File: config.mk
export PLATFORM = ihp-sg13g2
export DESIGN_NAME = gcm_pkt_sequencer_flat
export DESIGN_NICKNAME = d
export VERILOG_FILES = /design/src/rtl/gcm_pkt_sequencer_if.sv /design/src/rtl/gcm_pkt_sequencer.sv /design/src/flat_wrapper.sv
export SDC_FILE = /design/constraint.sdc
export NUM_CORES = 1
export LEC_CHECK = 0
export BUFFER_PORTS_ARGS = -buffer_cell sg13g2_buf_2
export CORE_ASPECT_RATIO = 0.6
export CORE_UTILIZATION = 44
export CTS_BUF_LIST = sg13g2_buf_4 sg13g2_buf_8
export CTS_CLUSTER_DIAMETER = 200
export DETAILED_ROUTE_END_ITERATION = 10
export GPL_ROUTABILITY_DRIVEN = 0
export GPL_TIMING_DRIVEN = 0
export PLACE_DENSITY = 0.9
export SKIP_CTS_REPAIR_TIMING = 1
export SYNTH_ARGS = -nofsm -noshare
export SYNTH_HDL_FRONTEND = slang
export SYNTH_SLANG_ARGS = --single-unit
File: constraint.sdc
create_clock -name clk -period 1.4 [get_ports clk]
set_clock_uncertainty 0.05 [all_clocks]
set_input_delay 0.42 -clock clk [delete_from_list [all_inputs] [get_ports clk]]
set_output_delay 0.42 -clock clk [all_outputs]
set_load 0.01 [all_outputs]
File: src/rtl/gcm_pkt_sequencer_if.sv
// gcm_pkt_sequencer_if: ingress stream plus gcm_aes core side of the packet sequencer.
// Latency: none (signal bundle only).
// Backpressure: s_ready is driven by the sequencer and gates s_valid; i_aes_done returns credits.
// Ports (signals): s_valid/s_ready/s_last/s_data/s_len ingress stream; o_aes_* core word bus;
//   i_aes_done completion pulse; o_credits/o_pkt_cnt/o_err status.
// Modports: master = ingress/core environment, slave = the sequencer.
interface gcm_pkt_sequencer_if #(
  parameter int DATA_W = 128,
  parameter int LEN_W  = 16,
  parameter int IV_W   = 96
);
  logic              s_valid;
  logic              s_ready;
  logic              s_last;
  logic [DATA_W-1:0] s_data;
  logic [LEN_W-1:0]  s_len;

  logic              o_aes_valid;
  logic              o_aes_new;
  logic              o_aes_last;
  logic [1:0]        o_aes_phase;
  logic [DATA_W-1:0] o_aes_data;
  logic [127:0]      o_aes_pt_size;
  logic [IV_W-1:0]   o_aes_iv;
  logic              i_aes_done;

  logic [3:0]        o_credits;
  logic [31:0]       o_pkt_cnt;
  logic [1:0]        o_err;

  modport master (
    output s_valid, s_last, s_data, s_len, i_aes_done,
    input  s_ready, o_aes_valid, o_aes_new, o_aes_last, o_aes_phase, o_aes_data,
           o_aes_pt_size, o_aes_iv, o_credits, o_pkt_cnt, o_err
  );

  modport slave (
    input  s_valid, s_last, s_data, s_len, i_aes_done,
    output s_ready, o_aes_valid, o_aes_new, o_aes_last, o_aes_phase, o_aes_data,
           o_aes_pt_size, o_aes_iv, o_credits, o_pkt_cnt, o_err
  );
endinterface

File: src/rtl/gcm_pkt_sequencer.sv
// gcm_pkt_sequencer: front-end controller for gcm_aes; tags words with new/last/phase,
//   computes plaintext bit size and IV per packet, limits packets in flight with credits.
// Latency: 1 cycle from accepted input word to o_aes_* output.
// Backpressure: s_ready drops only between packets when no credit is left; mid-packet always ready.
// Ports: clk, reset (sync, active-high); bus (slave modport of gcm_pkt_sequencer_if) carrying
//   the ingress stream, the core word bus, i_aes_done credit return and status outputs.
// Optional feature: define GCM_SEQ_IV_INC_EN for an incrementing per-packet IV; otherwise
//   o_aes_iv is tied to zero and no IV logic exists.
module gcm_pkt_sequencer #(
  parameter int DATA_W       = 128,
  parameter int LEN_W        = 16,
  parameter int HDR_BYTES    = 14,
  parameter int MAX_INFLIGHT = 4,
  parameter int IV_W         = 96
) (
  input logic               clk,
  input logic               reset,
  gcm_pkt_sequencer_if.slave bus
);

  typedef enum logic [1:0] {
    ST_IDLE   = 2'd0,
    ST_SECOND = 2'd1,
    ST_INNER  = 2'd2
  } state_e;

  localparam logic [3:0]       MAX_CRED = 4'(MAX_INFLIGHT);
  localparam logic [LEN_W-1:0] HDR_LEN  = LEN_W'(HDR_BYTES);

  state_e            state_q, state_d;
  logic              aes_valid_q, aes_valid_d;
  logic              aes_new_q, aes_new_d;
  logic              aes_last_q, aes_last_d;
  logic [1:0]        aes_phase_q, aes_phase_d;
  logic [DATA_W-1:0] aes_data_q, aes_data_d;
  logic [127:0]      pt_size_q, pt_size_d;
  logic [3:0]        credits_q, credits_d;
  logic [31:0]       pkt_cnt_q, pkt_cnt_d;
  logic [1:0]        err_q, err_d;

  logic              s_ready;
  logic              accept;
  logic              first_acc;
  logic              stray_done;
  logic              credit_ret;
  logic [1:0]        phase_w;
  logic [LEN_W-1:0]  net_len;

  // Credits gate only the start of a packet; once inside, the packet always completes.
  assign s_ready    = (state_q != ST_IDLE) | (credits_q != 4'd0);
  assign accept     = bus.s_valid & s_ready;
  assign first_acc  = accept & (state_q == ST_IDLE);
  // A done pulse with every credit already home has no packet to retire.
  assign stray_done = bus.i_aes_done & (credits_q == MAX_CRED);
  assign credit_ret = bus.i_aes_done & ~stray_done;
  assign net_len    = bus.s_len - HDR_LEN;

  always_comb begin
    state_d     = state_q;
    phase_w     = 2'd0;
    aes_valid_d = accept;
    aes_new_d   = first_acc;
    aes_last_d  = accept & bus.s_last;
    aes_phase_d = 2'd0;
    aes_data_d  = aes_data_q;
    pt_size_d   = pt_size_q;
    credits_d   = credits_q;
    pkt_cnt_d   = pkt_cnt_q;
    err_d       = err_q;

    case (state_q)
      ST_IDLE: begin
        phase_w = 2'd0;
        if (accept && !bus.s_last) state_d = ST_SECOND;
      end
      ST_SECOND: begin
        phase_w = 2'd1;
        if (accept) state_d = bus.s_last ? ST_IDLE : ST_INNER;
      end
      ST_INNER: begin
        phase_w = 2'd2;
        if (accept && bus.s_last) state_d = ST_IDLE;
      end
      default: state_d = ST_IDLE;
    endcase

    if (accept) begin
      aes_phase_d = phase_w;
      aes_data_d  = bus.s_data;
    end

    // Length is only meaningful on the first word; later words leave size untouched.
    if (first_acc) begin
      pkt_cnt_d = pkt_cnt_q + 32'd1;
      if (bus.s_len < HDR_LEN) begin
        pt_size_d = 128'd0;
        err_d[0]  = 1'b1;
      end else begin
        pt_size_d = {{(128-LEN_W){1'b0}}, net_len} << 3;
      end
    end

    if (stray_done) err_d[1] = 1'b1;

    // Simultaneous start and return cancel out.
    if (first_acc && !credit_ret) begin
      credits_d = credits_q - 4'd1;
    end else if (credit_ret && !first_acc) begin
      credits_d = credits_q + 4'd1;
    end
  end

  always_ff @(posedge clk) begin
    if (reset) begin
      state_q     <= ST_IDLE;
      aes_valid_q <= 1'b0;
      aes_new_q   <= 1'b0;
      aes_last_q  <= 1'b0;
      aes_phase_q <= 2'd0;
      aes_data_q  <= '0;
      pt_size_q   <= '0;
      credits_q   <= MAX_CRED;
      pkt_cnt_q   <= 32'd0;
      err_q       <= 2'b00;
    end else begin
      state_q     <= state_d;
      aes_valid_q <= aes_valid_d;
      aes_new_q   <= aes_new_d;
      aes_last_q  <= aes_last_d;
      aes_phase_q <= aes_phase_d;
      aes_data_q  <= aes_data_d;
      pt_size_q   <= pt_size_d;
      credits_q   <= credits_d;
      pkt_cnt_q   <= pkt_cnt_d;
      err_q       <= err_d;
    end
  end

`ifdef GCM_SEQ_IV_INC_EN
  logic [IV_W-1:0] iv_q, iv_d;
  logic [IV_W-1:0] aes_iv_q, aes_iv_d;

  // The packet gets the counter value before it is bumped; all-ones wraps to zero.
  always_comb begin
    iv_d     = iv_q;
    aes_iv_d = aes_iv_q;
    if (first_acc) begin
      aes_iv_d = iv_q;
      iv_d     = iv_q + {{(IV_W-1){1'b0}}, 1'b1};
    end
  end

  always_ff @(posedge clk) begin
    if (reset) begin
      iv_q     <= '0;
      aes_iv_q <= '0;
    end else begin
      iv_q     <= iv_d;
      aes_iv_q <= aes_iv_d;
    end
  end

  assign bus.o_aes_iv = aes_iv_q;
`else
  assign bus.o_aes_iv = {IV_W{1'b0}};
`endif

  assign bus.s_ready       = s_ready;
  assign bus.o_aes_valid   = aes_valid_q;
  assign bus.o_aes_new     = aes_new_q;
  assign bus.o_aes_last    = aes_last_q;
  assign bus.o_aes_phase   = aes_phase_q;
  assign bus.o_aes_data    = aes_data_q;
  assign bus.o_aes_pt_size = pt_size_q;
  assign bus.o_credits     = credits_q;
  assign bus.o_pkt_cnt     = pkt_cnt_q;
  assign bus.o_err         = err_q;

endmodule
File: src/flat_wrapper.sv
// flat-port wrapper written by rule: the top's interface ports become plain ports
module gcm_pkt_sequencer_flat 
#(
  parameter int DATA_W       = 128,
  parameter int LEN_W        = 16,
  parameter int HDR_BYTES    = 14,
  parameter int MAX_INFLIGHT = 4,
  parameter int IV_W         = 96
)
  (clk, reset, bus_s_valid, bus_s_last, bus_s_data, bus_s_len, bus_i_aes_done, bus_s_ready, bus_o_aes_valid, bus_o_aes_new, bus_o_aes_last, bus_o_aes_phase, bus_o_aes_data, bus_o_aes_pt_size, bus_o_aes_iv, bus_o_credits, bus_o_pkt_cnt, bus_o_err);
  gcm_pkt_sequencer_if #(.DATA_W(DATA_W), .LEN_W(LEN_W), .IV_W(IV_W)) bus_i ();
  input logic clk;
  input logic reset;
  input wire logic [$bits(bus_i.s_valid)-1:0] bus_s_valid;
  input wire logic [$bits(bus_i.s_last)-1:0] bus_s_last;
  input wire logic [$bits(bus_i.s_data)-1:0] bus_s_data;
  input wire logic [$bits(bus_i.s_len)-1:0] bus_s_len;
  input wire logic [$bits(bus_i.i_aes_done)-1:0] bus_i_aes_done;
  output wire logic [$bits(bus_i.s_ready)-1:0] bus_s_ready;
  output wire logic [$bits(bus_i.o_aes_valid)-1:0] bus_o_aes_valid;
  output wire logic [$bits(bus_i.o_aes_new)-1:0] bus_o_aes_new;
  output wire logic [$bits(bus_i.o_aes_last)-1:0] bus_o_aes_last;
  output wire logic [$bits(bus_i.o_aes_phase)-1:0] bus_o_aes_phase;
  output wire logic [$bits(bus_i.o_aes_data)-1:0] bus_o_aes_data;
  output wire logic [$bits(bus_i.o_aes_pt_size)-1:0] bus_o_aes_pt_size;
  output wire logic [$bits(bus_i.o_aes_iv)-1:0] bus_o_aes_iv;
  output wire logic [$bits(bus_i.o_credits)-1:0] bus_o_credits;
  output wire logic [$bits(bus_i.o_pkt_cnt)-1:0] bus_o_pkt_cnt;
  output wire logic [$bits(bus_i.o_err)-1:0] bus_o_err;
  assign bus_i.s_valid = bus_s_valid;
  assign bus_i.s_last = bus_s_last;
  assign bus_i.s_data = bus_s_data;
  assign bus_i.s_len = bus_s_len;
  assign bus_i.i_aes_done = bus_i_aes_done;
  assign bus_s_ready = bus_i.s_ready;
  assign bus_o_aes_valid = bus_i.o_aes_valid;
  assign bus_o_aes_new = bus_i.o_aes_new;
  assign bus_o_aes_last = bus_i.o_aes_last;
  assign bus_o_aes_phase = bus_i.o_aes_phase;
  assign bus_o_aes_data = bus_i.o_aes_data;
  assign bus_o_aes_pt_size = bus_i.o_aes_pt_size;
  assign bus_o_aes_iv = bus_i.o_aes_iv;
  assign bus_o_credits = bus_i.o_credits;
  assign bus_o_pkt_cnt = bus_i.o_pkt_cnt;
  assign bus_o_err = bus_i.o_err;
  gcm_pkt_sequencer #(.DATA_W(DATA_W), .LEN_W(LEN_W), .HDR_BYTES(HDR_BYTES), .MAX_INFLIGHT(MAX_INFLIGHT), .IV_W(IV_W)) u_core (.clk(clk), .reset(reset), .bus(bus_i));
endmodule
# Word level (Yosys, flattened, before mapping)
# Cells that the tools add are included.
[op_classes]
n_lt_le_gt_ge = 1
bitwise = 8
reduce_logical = 14
n_addsub = 4
n_eq_ne = 6
mux = 9
[ops]
columns = ["operator", "count"]
rows = [
  ["adder 32 x 1 -> 32 bit (second input constant)", 1],
  ["2-to-1 mux 19 bit", 1],
  ["< comparator 16 x 4 -> 1 bit (second input constant)", 1],
  ["subtractor 16 x 4 -> 16 bit (second input constant)", 1],
  ["2-to-1 mux 2 bit", 4],
  ["2-to-1 mux 4 bit", 2],
  ["case mux 2 bit (3 select lines)", 1],
  ["AND 1 bit", 5],
  ["adder 4 x 1 -> 4 bit (second input constant)", 1],
  ["== test 4 x 3 -> 1 bit (second input constant)", 1],
  ["logical AND 1 bit", 4],
  ["inequality test 2 x 1 -> 1 bit (second input constant)", 2],
  ["case mux 2 bit (2 select lines)", 1],
  ["nonzero test 2 bit", 2],
  ["nonzero test 4 bit", 1],
  ["subtractor 4 x 1 -> 4 bit (second input constant)", 1],
  ["logical NOT 1 bit", 3],
  ["AND reduction 3 bit", 1],
  ["== test 2 x 1 -> 1 bit (second input constant)", 1],
  ["== test 2 bit (second input constant)", 1],
  ["logical NOT 2 bit", 1],
  ["inequality test 2 bit (second input constant)", 1],
  ["inverter 1 bit", 2],
  ["AND reduction 2 bit", 1],
  ["other kinds (2)", 2],
]
[word_totals]
output_inout_bits = 396
wordCells = 53
reg_bits = 301
inputBits = 149

# Depth between registers and ports, before layout
# Gate-level depths: netlist (run 1).
[depth]
ltp_word = 8
ltp_mapped = 8
mapped_depth_nobuf = 5

# Least setup slack after synthesis (run 1)
# Ideal clock, no wire load.
[synth_timing]
path_type = "in2reg"
startpoint = "in bus_s_valid"
endpoint = "reg u_core.pkt_cnt_q[31], in the netlist u_core.bus.o_pkt_cnt[31]"
arrival_time_ns = 1.315
required_time_ns = 1.228
stages = 7
setup_time_ns = 0.122
setup_slack_ns = -0.086
path_buffers = 2
cell_sequence = "buf_2 > nand2b_1 > nor3_1 > nand4_1 > buf_4 > nor3_2 > mux2_1"
[synth_via]
elab_chain_len = 2
[synth_lines]
columns = ["item", "line_no", "text"]
rows = [
  ["start: declaration", "flat_wrapper.sv:14", "input wire logic [$bits(bus_i.s_valid)-1:0] bus_s_valid;"],
  ["AND 1 bit", "gcm_pkt_sequencer.sv:51", "assign accept = bus.s_valid & s_ready;"],
  ["AND 1 bit", "gcm_pkt_sequencer.sv:52", "assign first_acc = accept & (state_q == ST_IDLE);"],
  ["end signal: assignment", "gcm_pkt_sequencer.sv:134", "pkt_cnt_q <= pkt_cnt_d;"],
  ["end: declaration", "gcm_pkt_sequencer.sv:38", "logic [31:0] pkt_cnt_q, pkt_cnt_d;"],
]
# Every way passes these cells.
# A chain may end at the register's enable or synchronous reset.

# Worst setup path after layout (run 1)
[layout_timing]
startpoint = "reg u_core.pkt_cnt_q[4], in the netlist u_core.bus.o_pkt_cnt[4]"
endpoint = "reg u_core.pkt_cnt_q[28], in the netlist u_core.bus.o_pkt_cnt[28]"
[layout_via]
elab_chain_len = 1
[layout_lines]
columns = ["item", "line_no", "text"]
rows = [
  ["adder 32 x 1 -> 32 bit", "gcm_pkt_sequencer.sv:94", "pkt_cnt_d = pkt_cnt_q + 32'd1;"],
]
# Every way passes these cells.

==> results of run 1 <==
worst min path at each step:
stage / depth (start not counted) / endpoint / startpoint
2_1_floorplan: 1 / u_core.state_q[0]$_SDFFE_PP0P_ / u_core.state_q[1]$_SDFFE_PP0P_
5_1_grt: 3 / u_core.bus.o_aes_data[12]$_SDFFE_PP0P_ / bus_s_data[12]
3_3_place_gp: 2 / u_core.bus.o_aes_pt_size[10]$_SDFFE_PP0P_ / u_core.bus.o_aes_pt_size[10]$_SDFFE_PP0P_
3_5_place_dp: 2 / u_core.bus.o_aes_pt_size[16]$_SDFFE_PP0P_ / u_core.bus.o_aes_pt_size[16]$_SDFFE_PP0P_
4_1_cts: 3 / u_core.bus.o_aes_data[13]$_SDFFE_PP0P_ / bus_s_data[13]
6_report: 3 / u_core.bus.o_aes_data[83]$_SDFFE_PP0P_ / bus_s_data[83]
metrics by stage:
stage          power [mW]  setup slack, ns  area (µm²)  util (%)  instances
2_1_floorplan        9.57          -0.0176       20100         -       1505
6_report             16.3           -0.101       27600      71.6       2002
3_3_place_gp         10.4           -0.261       23100      60.0       1839
3_5_place_dp         10.6           -0.902       23500      61.0       1895
5_1_grt              16.8           -0.149       27600      71.6       2002
4_1_cts              14.7           -0.938       24700      64.1       1947
power by group:
group | total, mW | switching [mW] | internal (mW)
clock network | 4.26 | 1.68 | 2.57
registers | 8.22 | 0.236 | 7.98
logic | 3.85 | 1.92 | 1.94
sequential cells by signal, summed over array words and instances, names as in the netlist, 2 cells and up:
| name | flops |
|---|---|
| u_core.bus.o_aes_data | 128 |
| u_core.bus.o_pkt_cnt | 32 |
| u_core.bus.o_aes_pt_size | 16 |
| u_core.bus.o_credits | 4 |
| u_core.bus.o_aes_phase | 2 |
| u_core.bus.o_err | 2 |
| u_core.state_q | 2 |
cell families (layout without fill, tap and decap cells):
kind of cell | after synthesis | count (layout) | share of synthesized area, %
other | 2 | 397 | 0.0844
AO/OA/AOI/OAI | 186 | 186 | 10.0
AND/OR/NAND/NOR | 416 | 416 | 19.5
XOR/XNOR | 30 | 30 | 2.53
buffers and inverters | 285 | 782 | 13.9
multiplexers | 2 | 2 | 0.211
flip-flops | 189 | 189 | 53.8
worst reg2reg max path, stage by stage, from the launching register on:
cell and delay (ns):
dfrbpq_2 0.20, nand4_1 0.25, nor3_2 0.18, buf_2 0.13, nand4_1 0.11, buf_4 0.12
buf_8 0.08, or3_1 0.14, a21oi_1 0.10
cells in the final DEF, fill, tap and decap left out, drive strengths merged:
cell	n
xor2	13
tiehi	189
nor2	38
buf	766
or4	1
and3	2
xnor2	17
a22oi	1
mux2	2
nor2b	4
dfrbpq	189
nor4	11
and2	4
a21o	5
nand2b	6
tielo	208
a221oi	1
o21ai	25
nand3b	3
inv	16
or3	16
nor3	15
nand2	280
a21oi	154
nand3	20
or2	6
nand4	10
area by class of cell:
class,count,share of cell area (%)
sequential,189,33.6
clock inverter,3,0.0592
buffer,270,9.83
clock buffer,49,4.19
tie,397,10.4
inverter,13,0.256
multi-input combinational,634,23.4
timing repair buffer,447,18.1
layer usage:
layer / global-route usage [%] / wire [µm] / up-vias
Metal1: - / - / 4949
Metal2: 32.4 / 35600 / 5012
Metal3: 17.1 / 23500 / 699
Metal4: 0.362 / 4840 / 27
Metal5: 0.0877 / 277 / -
==> impl_metrics.py, run 1 <==
metrics = {
    "outcome": {
        "status": "finished, violations left",
        "violations": "fanout limit, setup timing",
    },
    "timing": {
        "fmax_mhz": 666,
        "tns_ns": -3.35,
        "worst_slew_pin_slew_ns": 0.246,
        "fin_crit_sh_pct": 107,
        "rsz0062_at_grt": "yes",
        "holdWs_ns": 0.232,
        "setup_violations": 91,
        "setup_slack_ns": -0.101,
        "fanout_violations": 1,
        "finalCriticalPeriod_ns": 1.50,
        "finalHoldViolations": 0,
        "slew_headroom_pct": 90.2,
        "drv_slew": 0,
    },
    "clock_tree": {
        "worst_skew_pair.late_latency_ns": 0.31,
        "cts.clk_slew.worst_paths_ns": 0.03,
        "cts_tree": "done",
        "htree_levels": 5,
        "cts.path.max_buffers": 3,
        "root_buffer": "buf_8",
        "numCtsBuffers": 49,
        "clock_sinks": 189,
    },
    "synth": {
        "postSynthAreaPerCell_um2": 15.5,
        "ys_types": 35,
        "synth_top_cell_by_area": "dfrbpq_1",
        "synthTopCellsByArea": "dfrbpq_1 (54%), nand2_1 (12%), buf_1 (9.8%)",
        "synth_seq_cells": 189,
        "synthTopCellsByCount": "nand2_1 (278), buf_1 (232), dfrbpq_1 (189), a21oi_1 (152), nor2_1 (38)",
        "synth_area_mm2": 0.0172,
        "syn_inst": 1110,
        "yosys_warnings": 1,
        "synth_seq_area_share_pct": 53.8,
        "synth.most_common_cell": "nand2_1",
        "netlist.area_leader.share_pct": 53.8,
        "synth-main-ff-cell": "dfrbpq_1",
    },
    "global_routing": {
        "grt_pass1_vias": 9244,
        "grt_start_max_net_pins": 17,
        "grt_pass1_wl_um": 75000,
        "grt_usage_pct": 12.1,
        "antenna_found_initial": 0,
        "grt_overflow": 0,
    },
    "layout": {
        "finalNetCount": 2150,
        "seq_area_mm2": 0.00929,
        "multi_input_area_mm2": 0.00647,
        "areaGrowthSynthToFinish_pct": 60.5,
        "diodes": 0,
        "n_fill_cell": 1574,
        "drive_above_1_share_pct": 35.5,
    },
    "route": {
        "wire_per_inst_um": 32.1,
        "wl_um": 64200,
        "via_count": 10700,
        "via_per_inst": 5.34,
        "drt-initial-drc-count": 918,
        "firstDrtPassIters": 4,
        "postRouteAntennaNets": 0,
        "drc": 0,
    },
    "worst_setup_path": {
        "rr_worst_depth": 8,
        "r2r_slack_ns": -0.10,
        "r2r-end": "u_core.bus.o_pkt_cnt[28]$_SDFFE_PP0P_",
        "path_cells": "nand4_1, nor3_2, buf_2, nand4_1, buf_4, buf_8, or3_1, a21oi_1",
        "startpoint": "u_core.bus.o_pkt_cnt[4]$_SDFFE_PP0P_",
        "cp_common_cell": "nand4_1",
        "critPathCapture": "u_core.bus.o_pkt_cnt[28]$_SDFFE_PP0P_",
        "crit_path_max_fanout": 8,
        "critPathBufInv": 3,
        "r2r_start": "u_core.bus.o_pkt_cnt[4]$_SDFFE_PP0P_",
        "worstPathArrival_ns": 1.62,
        "worst_setup_path_end_kind": "flop",
        "critPathSlowestCell": "nand4_1",
        "slowest_delay_ns": 0.25,
        "worstSetupPathType": "reg2reg",
        "cp.required_ns": 1.52,
        "crit_family": "simple AND/OR/NAND/NOR gates",
        "worstSetupStartpointType": "flop",
        "cp.depth": 8,
    },
    "floorplanning": {
        "core_area_mm2": 0.0385,
        "die_w_um": 290,
        "dieArea_mm2": 0.0546,
        "die_y_um": 188,
        "ios": 545,
        "nWellTaps": 0,
        "rows": 40,
        "initial_core_util_pct": 44.6,
    },
    "place": {
        "port_buffers": 334,
        "hpwl_um": 43100,
    },
    "power": {
        "p_per_area_mw_per_mm2": 592,
        "ir_drop_v": 0.00986,
        "p_leak_nw": 942,
    },
    "run": {
        "max-cap-violations": 0,
    },
    "worst_hold_path": {
        "min_path_type": "in2reg",
    },
}
Note: power is estimated with default switching activity, not from simulation.
==> run 2: changes to the inputs <==
--- a/config.mk
+++ b/config.mk
@@ -5,15 +5,18 @@
 export SDC_FILE = /design/constraint.sdc
 export NUM_CORES = 1
 export LEC_CHECK = 0
+export ABC_AREA = 1
 export BUFFER_PORTS_ARGS = -buffer_cell sg13g2_buf_2
+export CELL_PAD_IN_SITES_DETAIL_PLACEMENT = 1
+export CELL_PAD_IN_SITES_GLOBAL_PLACEMENT = 2
 export CORE_ASPECT_RATIO = 0.6
-export CORE_UTILIZATION = 44
+export CORE_UTILIZATION = 25
 export CTS_BUF_LIST = sg13g2_buf_4 sg13g2_buf_8
 export CTS_CLUSTER_DIAMETER = 200
 export DETAILED_ROUTE_END_ITERATION = 10
 export GPL_ROUTABILITY_DRIVEN = 0
 export GPL_TIMING_DRIVEN = 0
-export PLACE_DENSITY = 0.9
+export PLACE_DENSITY_LB_ADDON = 0.1
 export SKIP_CTS_REPAIR_TIMING = 1
 export SYNTH_ARGS = -nofsm -noshare
 export SYNTH_HDL_FRONTEND = slang
==> impl_metrics.py, run 2 <==
metrics = {
    "outcome": {
        "status": "finished, violations left",
        "violations": "fanout limit, setup timing",
    },
    "clock_tree": {
        "root_buffer": "buf_8",
        "numCtsBuffers": 49,
        "clock_sinks": 189,
        "cts.path.max_buffers": 3,
        "worst_skew_pair.late_latency_ns": 0.31,
        "cts.clk_slew.worst_paths_ns": 0.03,
        "cts_tree": "done",
        "htree_levels": 5,
    },
    "layout": {
        "finalNonFillerCells": 2030,
        "layout_commonest_cell": "buf_2",
        "areaGrowthSynthToFinish_pct": 54.6,
        "largest_reg_flops": 128,
        "diodes": 0,
        "n_fill_cell": 4902,
        "finalNetCount": 2178,
        "utilization_pct": 39.3,
        "layout_common_cells": "buf_2 (362), buf_1 (314), tielo (208)",
        "drive_above_1_share_pct": 26.2,
    },
    "worst_setup_path": {
        "r2r_start": "u_core.bus.o_credits[1]$_SDFFE_PP0P_",
        "r2r_slack_ns": -0.61,
        "critPathSlowestCell": "dfrbpq_2",
        "worstSetupStartpointType": "flop",
        "cp.required_ns": 1.54,
        "crit_family": "buffers and inverters",
        "r2r-end": "u_core.state_q[0]$_SDFFE_PP0P_",
        "path_cells": "nor2_2, nand2_2, nor2_2, nor3_2, buf_1, buf_1, buf_1, buf_1, buf_1, buf_1, buf_1, buf_1, buf_1, buf_1, buf_1, buf_1, buf_1, buf_1, buf_1, buf_1, a22oi_1, nor2_1",
        "worstSetupPathType": "reg2reg",
        "slowest_delay_ns": 0.21,
        "startpoint": "u_core.bus.o_credits[1]$_SDFFE_PP0P_",
        "rr_worst_depth": 22,
        "cp_common_cell": "buf_1",
        "crit_path_max_fanout": 5,
        "worstPathArrival_ns": 2.15,
        "worst_setup_path_end_kind": "flop",
        "critPathBufInv": 16,
    },
    "synth": {
        "syn_inst": 1123,
        "synthTopCellsByArea": "dfrbpq_1 (56%), buf_1 (11%), a21oi_1 (8.6%)",
        "ys_types": 26,
        "synth_top_cell_by_area": "dfrbpq_1",
        "synth_seq_cells": 189,
        "synth_area_mm2": 0.0166,
        "synth_xor_area_share_pct": 1.05,
        "synth-compound-area-share_pct": 16.3,
        "synthTopCellsByCount": "buf_1 (262), dfrbpq_1 (189), inv_1 (176), a21oi_1 (157), o21ai_1 (135)",
        "synthMuxAreaShare_pct": 0,
        "netlist.area_leader.share_pct": 55.8,
        "synth-simple-area-share_pct": 9.43,
        "synth.most_common_cell": "buf_1",
        "yosys_warnings": 1,
        "synth-main-ff-cell": "dfrbpq_1",
        "postSynthAreaPerCell_um2": 14.8,
        "synth_seq_area_share_pct": 55.8,
        "synth_comb_area_leader": "buffers and inverters",
    },
    "timing": {
        "worst_slew_pin_slew_ns": 0.299,
        "finalHoldViolations": 0,
        "setup_slack_ns": -0.610,
        "drv_slew": 0,
        "finalCriticalPeriod_ns": 2.01,
        "slew_headroom_pct": 88.1,
        "setup_violations": 46,
        "rsz0062_at_grt": "yes",
        "fmax_mhz": 497,
        "fin_crit_sh_pct": 144,
        "fanout_violations": 1,
    },
    "global_routing": {
        "grt-busiest-layer": "Metal2",
        "grt_overflow": 0,
        "use_metal4_pct": 0.199,
        "grt_usage_pct": 8.11,
        "metal3_usage_pct": 11.5,
        "antenna_found_initial": 0,
        "grt_use_metal2_pct": 21.9,
        "grt_pass1_vias": 9563,
        "grt_pass1_wl_um": 77700,
        "grt_start_max_net_pins": 17,
    },
    "floorplanning": {
        "core_area_mm2": 0.0653,
        "initial_core_util_pct": 25.4,
        "die_w_um": 368,
        "die_y_um": 235,
        "nWellTaps": 0,
        "dieArea_mm2": 0.0862,
        "rows": 52,
        "ios": 545,
    },
    "route": {
        "via_count": 9048,
        "via_per_inst": 4.46,
        "postRouteAntennaNets": 0,
        "drc": 0,
        "firstDrtPassIters": 4,
        "wl_um": 56100,
        "drt-initial-drc-count": 307,
        "wire_per_inst_um": 27.6,
    },
    "worst_hold_path": {
        "hold_depth": 2,
        "min_path_type": "in2reg",
        "hold-path-endpoint": "u_core.state_q[1]$_SDFFE_PP0P_",
        "hp-start": "bus_s_last",
    },
    "place": {
        "port_buffers": 335,
        "hpwl_um": 46300,
        "dpl.cell_count": 1904,
    },
    "power": {
        "p_leak_nw": 2420,
        "ir_drop_v": 0.0133,
        "p_per_area_mw_per_mm2": 623,
    },
    "run": {
        "max-cap-violations": 0,
    },
}
run 2: layout make-up:
| type | instances | area [µm²] | area share (%) |
|---|---|---|---|
| timing repair buffer | 460 | 4510 | 17.6 |
| multi-input combinational | 493 | 4720 | 18.4 |
| tie | 397 | 2880 | 11.2 |
| buffer | 262 | 2120 | 8.25 |
| clock buffer | 49 | 1160 | 4.51 |
| sequential | 189 | 9270 | 36.1 |
| clock inverter | 3 | 16.3 | 0.0637 |
| inverter | 177 | 987 | 3.85 |
run 2: where the power goes:
| part | internal [mW] | switching [mW] | total, mW |
|---|---|---|---|
| clock | 2.57 | 1.61 | 4.18 |
| combinational | 1.51 | 1.82 | 3.33 |
| sequential | 8.23 | 0.246 | 8.47 |
| total | 12.3 | 3.67 | 16.0 |
run 2: stage by stage:
| step | total power [mW] | setup TNS (ns) | cell area [µm²] | hold WS [ns] | setup WS (ns) |
|---|---|---|---|---|---|
| CTS | 15.4 | -72.14 | 24100 | 0.170 | -1.02 |
| global route | 16.8 | -21.50 | 25700 | 0.163 | -0.738 |
| global placement | 11.0 | -82.05 | 22600 | 0.225 | -1.12 |
| floorplan | 9.84 | -11.22 | 19500 | 0.237 | -0.436 |
| detailed placement | 11.2 | -103.46 | 22900 | 0.230 | -1.18 |
| finish | 16.0 | -13.25 | 25700 | 0.216 | -0.610 |
run 2: kinds of logic after synthesis:
kind of cell | Yosys count
xor gates and xnor gates | 12
buffers and inverters | 439
AOI/OAI and AO/OA | 297
DFF | 189
other | 2
and+or+nand+nor | 184
run 2: how the worst max path moves through the flow:
stage / cells past startpoint / end
detailed placement: 11 / u_core.bus.o_pkt_cnt[27]$_SDFFE_PP0P_
CTS: 12 / u_core.bus.o_pkt_cnt[27]$_SDFFE_PP0P_
finish: 22 / u_core.state_q[0]$_SDFFE_PP0P_
floorplan: 10 / u_core.bus.o_pkt_cnt[27]$_SDFFE_PP0P_
global placement: 11 / u_core.bus.o_pkt_cnt[27]$_SDFFE_PP0P_
global route: 22 / u_core.state_q[0]$_SDFFE_PP0P_
run 2: worst reg2reg max path, stage delays in order, from the launching register on:
cell and delay [ns]:
dfrbpq_2 0.21, nor2_2 0.05, nand2_2 0.05, nor2_2 0.05, nor3_2 0.18, buf_1 0.12, buf_1 0.06, buf_1 0.06
buf_1 0.07, buf_1 0.06, buf_1 0.07, buf_1 0.07, buf_1 0.07, buf_1 0.06, buf_1 0.06, buf_1 0.08
buf_1 0.07, buf_1 0.06, buf_1 0.07, buf_1 0.09, buf_1 0.08, a22oi_1 0.07, nor2_1 0.06
run 2: layer usage:
layer | routed length, µm | vias to the layer above | share of wire (%)
Metal3 | 21000 | 75 | 37
Metal2 | 34300 | 4015 | 61
Metal4 | 788 | 2 | 1.4
Metal5 | 3 | - | 0.0053
Metal1 | - | 4956 | -
==> run 3: changes to the inputs <==
--- a/config.mk
+++ b/config.mk
@@ -5,12 +5,12 @@
 export SDC_FILE = /design/constraint.sdc
 export NUM_CORES = 1
 export LEC_CHECK = 0
-export ABC_AREA = 1
+export ABC_AREA = 0
 export BUFFER_PORTS_ARGS = -buffer_cell sg13g2_buf_2
 export CELL_PAD_IN_SITES_DETAIL_PLACEMENT = 1
 export CELL_PAD_IN_SITES_GLOBAL_PLACEMENT = 2
-export CORE_ASPECT_RATIO = 0.6
-export CORE_UTILIZATION = 25
+export CORE_ASPECT_RATIO = 2
+export CORE_UTILIZATION = 26
 export CTS_BUF_LIST = sg13g2_buf_4 sg13g2_buf_8
 export CTS_CLUSTER_DIAMETER = 200
 export DETAILED_ROUTE_END_ITERATION = 10
==> impl_metrics.py, run 3 (synthesis gave the netlist of run 1 again) <==
metrics = {
    "floorplanning": {
        "core_area_mm2": 0.0652,
        "initial_core_util_pct": 26.4,
        "rows": 95,
        "die_y_um": 399,
        "dieArea_mm2": 0.0865,
        "ios": 545,
        "die_w_um": 217,
        "nWellTaps": 0,
    },
    "clock_tree": {
        "htree_levels": 5,
        "numCtsBuffers": 49,
        "cts.path.max_buffers": 3,
        "root_buffer": "buf_8",
        "worst_skew_pair.late_latency_ns": 0.32,
        "cts.clk_slew.worst_paths_ns": 0.03,
        "cts_tree": "done",
        "clock_sinks": 189,
    },
    "power": {
        "p_per_area_mw_per_mm2": 581,
        "p_leak_nw": 2310,
        "ir_drop_v": 0.0135,
    },
    "layout": {
        "areaGrowthSynthToFinish_pct": 65.1,
        "utilization_pct": 43.6,
        "drive_above_1_share_pct": 37.8,
        "finalNetCount": 2151,
        "fin_area_mm2": 0.0284,
        "finalNonFillerCells": 2003,
        "n_fill_cell": 4670,
        "largest_reg_flops": 128,
        "layout_common_cells": "buf_2 (356), buf_1 (271), tielo (208)",
        "multi_input_area_mm2": 0.00666,
        "layout_commonest_cell": "buf_2",
        "diodes": 0,
        "seq_area_mm2": 0.00927,
    },
    "timing": {
        "fanout_violations": 1,
        "fin_crit_sh_pct": 110,
        "slew_headroom_pct": 88.0,
        "fmax_mhz": 647,
        "setup_slack_ns": -0.146,
        "finalHoldViolations": 0,
        "finalCriticalPeriod_ns": 1.55,
        "tns_ns": -9.01,
        "drv_slew": 0,
        "rsz0062_at_grt": "yes",
        "setup_violations": 101,
        "worst_slew_pin_slew_ns": 0.301,
    },
    "route": {
        "via_count": 9052,
        "firstDrtPassIters": 4,
        "drt-initial-drc-count": 271,
        "postRouteAntennaNets": 0,
        "drc": 0,
        "wl_um": 57100,
        "via_per_inst": 4.52,
        "wire_per_inst_um": 28.5,
    },
    "global_routing": {
        "grt_start_max_net_pins": 17,
        "antenna_found_initial": 0,
        "grt_pass1_wl_um": 78100,
        "grt_overflow": 0,
        "grt_usage_pct": 8.29,
        "grt_pass1_vias": 9729,
    },
    "place": {
        "placed_cell_area_mm2": 0.0235,
        "hpwl_um": 46500,
        "port_buffers": 334,
        "dpl.cell_count": 1895,
        "dp_worst_setup_slack_ns": -0.944,
    },
    "worst_setup_path": {
        "r2r_slack_ns": -0.15,
        "worstPathArrival_ns": 1.68,
        "worstSetupStartpointType": "flop",
        "crit_path_max_fanout": 8,
        "worstSetupPathType": "reg2reg",
        "worst_setup_path_end_kind": "flop",
        "cp.required_ns": 1.54,
    },
    "run": {
        "max-cap-violations": 0,
    },
    "worst_hold_path": {
        "min_path_type": "in2reg",
    },
    "outcome": {
        "status": "finished, violations left",
        "violations": "fanout limit, setup timing",
    },
}
-- run 3: stage by stage --
step                total power [mW]  hold WS (ns)
floorplan                       9.57         0.222
global placement                10.5         0.222
detailed placement              10.7         0.226
CTS                             15.0         0.178
global route                    17.2         0.153
finish                          16.5         0.221
-- run 3: metal layers --
| layer | share of wire, % | up-vias | routed length, µm | global-route usage (%) |
|---|---|---|---|---|
| Metal5 | 0 | - | 0 | 0 |
| Metal4 | 0.37 | 0 | 213 | 0 |
| Metal3 | 49 | 31 | 27900 | 14.4 |
| Metal2 | 51 | 4072 | 29000 | 19.2 |
| Metal1 | - | 4949 | - | - |
-- run 3: final timing paths --
kind | start | end | depth (start not counted)
hold reg to reg | u_core.bus.o_aes_pt_size[8]$_SDFFE_PP0P_ | u_core.bus.o_aes_pt_size[8]$_SDFFE_PP0P_ | 2
setup reg to reg | u_core.bus.o_credits[1]$_SDFFE_PP0P_ | u_core.bus.o_aes_data[70]$_SDFFE_PP0P_ | 14
setup / recovery | u_core.bus.o_credits[1]$_SDFFE_PP0P_ | u_core.bus.o_aes_data[70]$_SDFFE_PP0P_ | 14
hold / removal | bus_s_data[35] | u_core.bus.o_aes_data[35]$_SDFFE_PP0P_ | 3
-- run 3: worst max-delay path, stage by stage (launching register included) --
cell,delay (ns)
dfrbpq_2,0.19
buf_8,0.08
nor4_2,0.13
buf_2,0.15
nand2_2,0.08
buf_1,0.09
nand2_2,0.05
buf_8,0.08
buf_16,0.07
buf_16,0.08
buf_8,0.08
buf_8,0.07
buf_16,0.07
nand2_2,0.05
a21oi_2,0.07
-- run 3: final cells by class --
| cell class | count | share of cell area [%] |
|---|---|---|
| Tie cell | 397 | 10.1 |
| Sequential cell | 189 | 32.6 |
| Inverter | 13 | 0.249 |
| Buffer | 270 | 9.94 |
| Timing Repair Buffer | 448 | 19.5 |
| Clock buffer | 49 | 4.07 |
| Multi-Input combinational cell | 634 | 23.4 |
| Clock inverter | 3 | 0.0575 |
-- run 3: where the power goes --
part / internal (mW) / switching, mW
Clock: 2.57 / 1.64
Sequential: 7.98 / 0.198
Combinational: 2.26 / 1.82
Total: 12.8 / 3.66
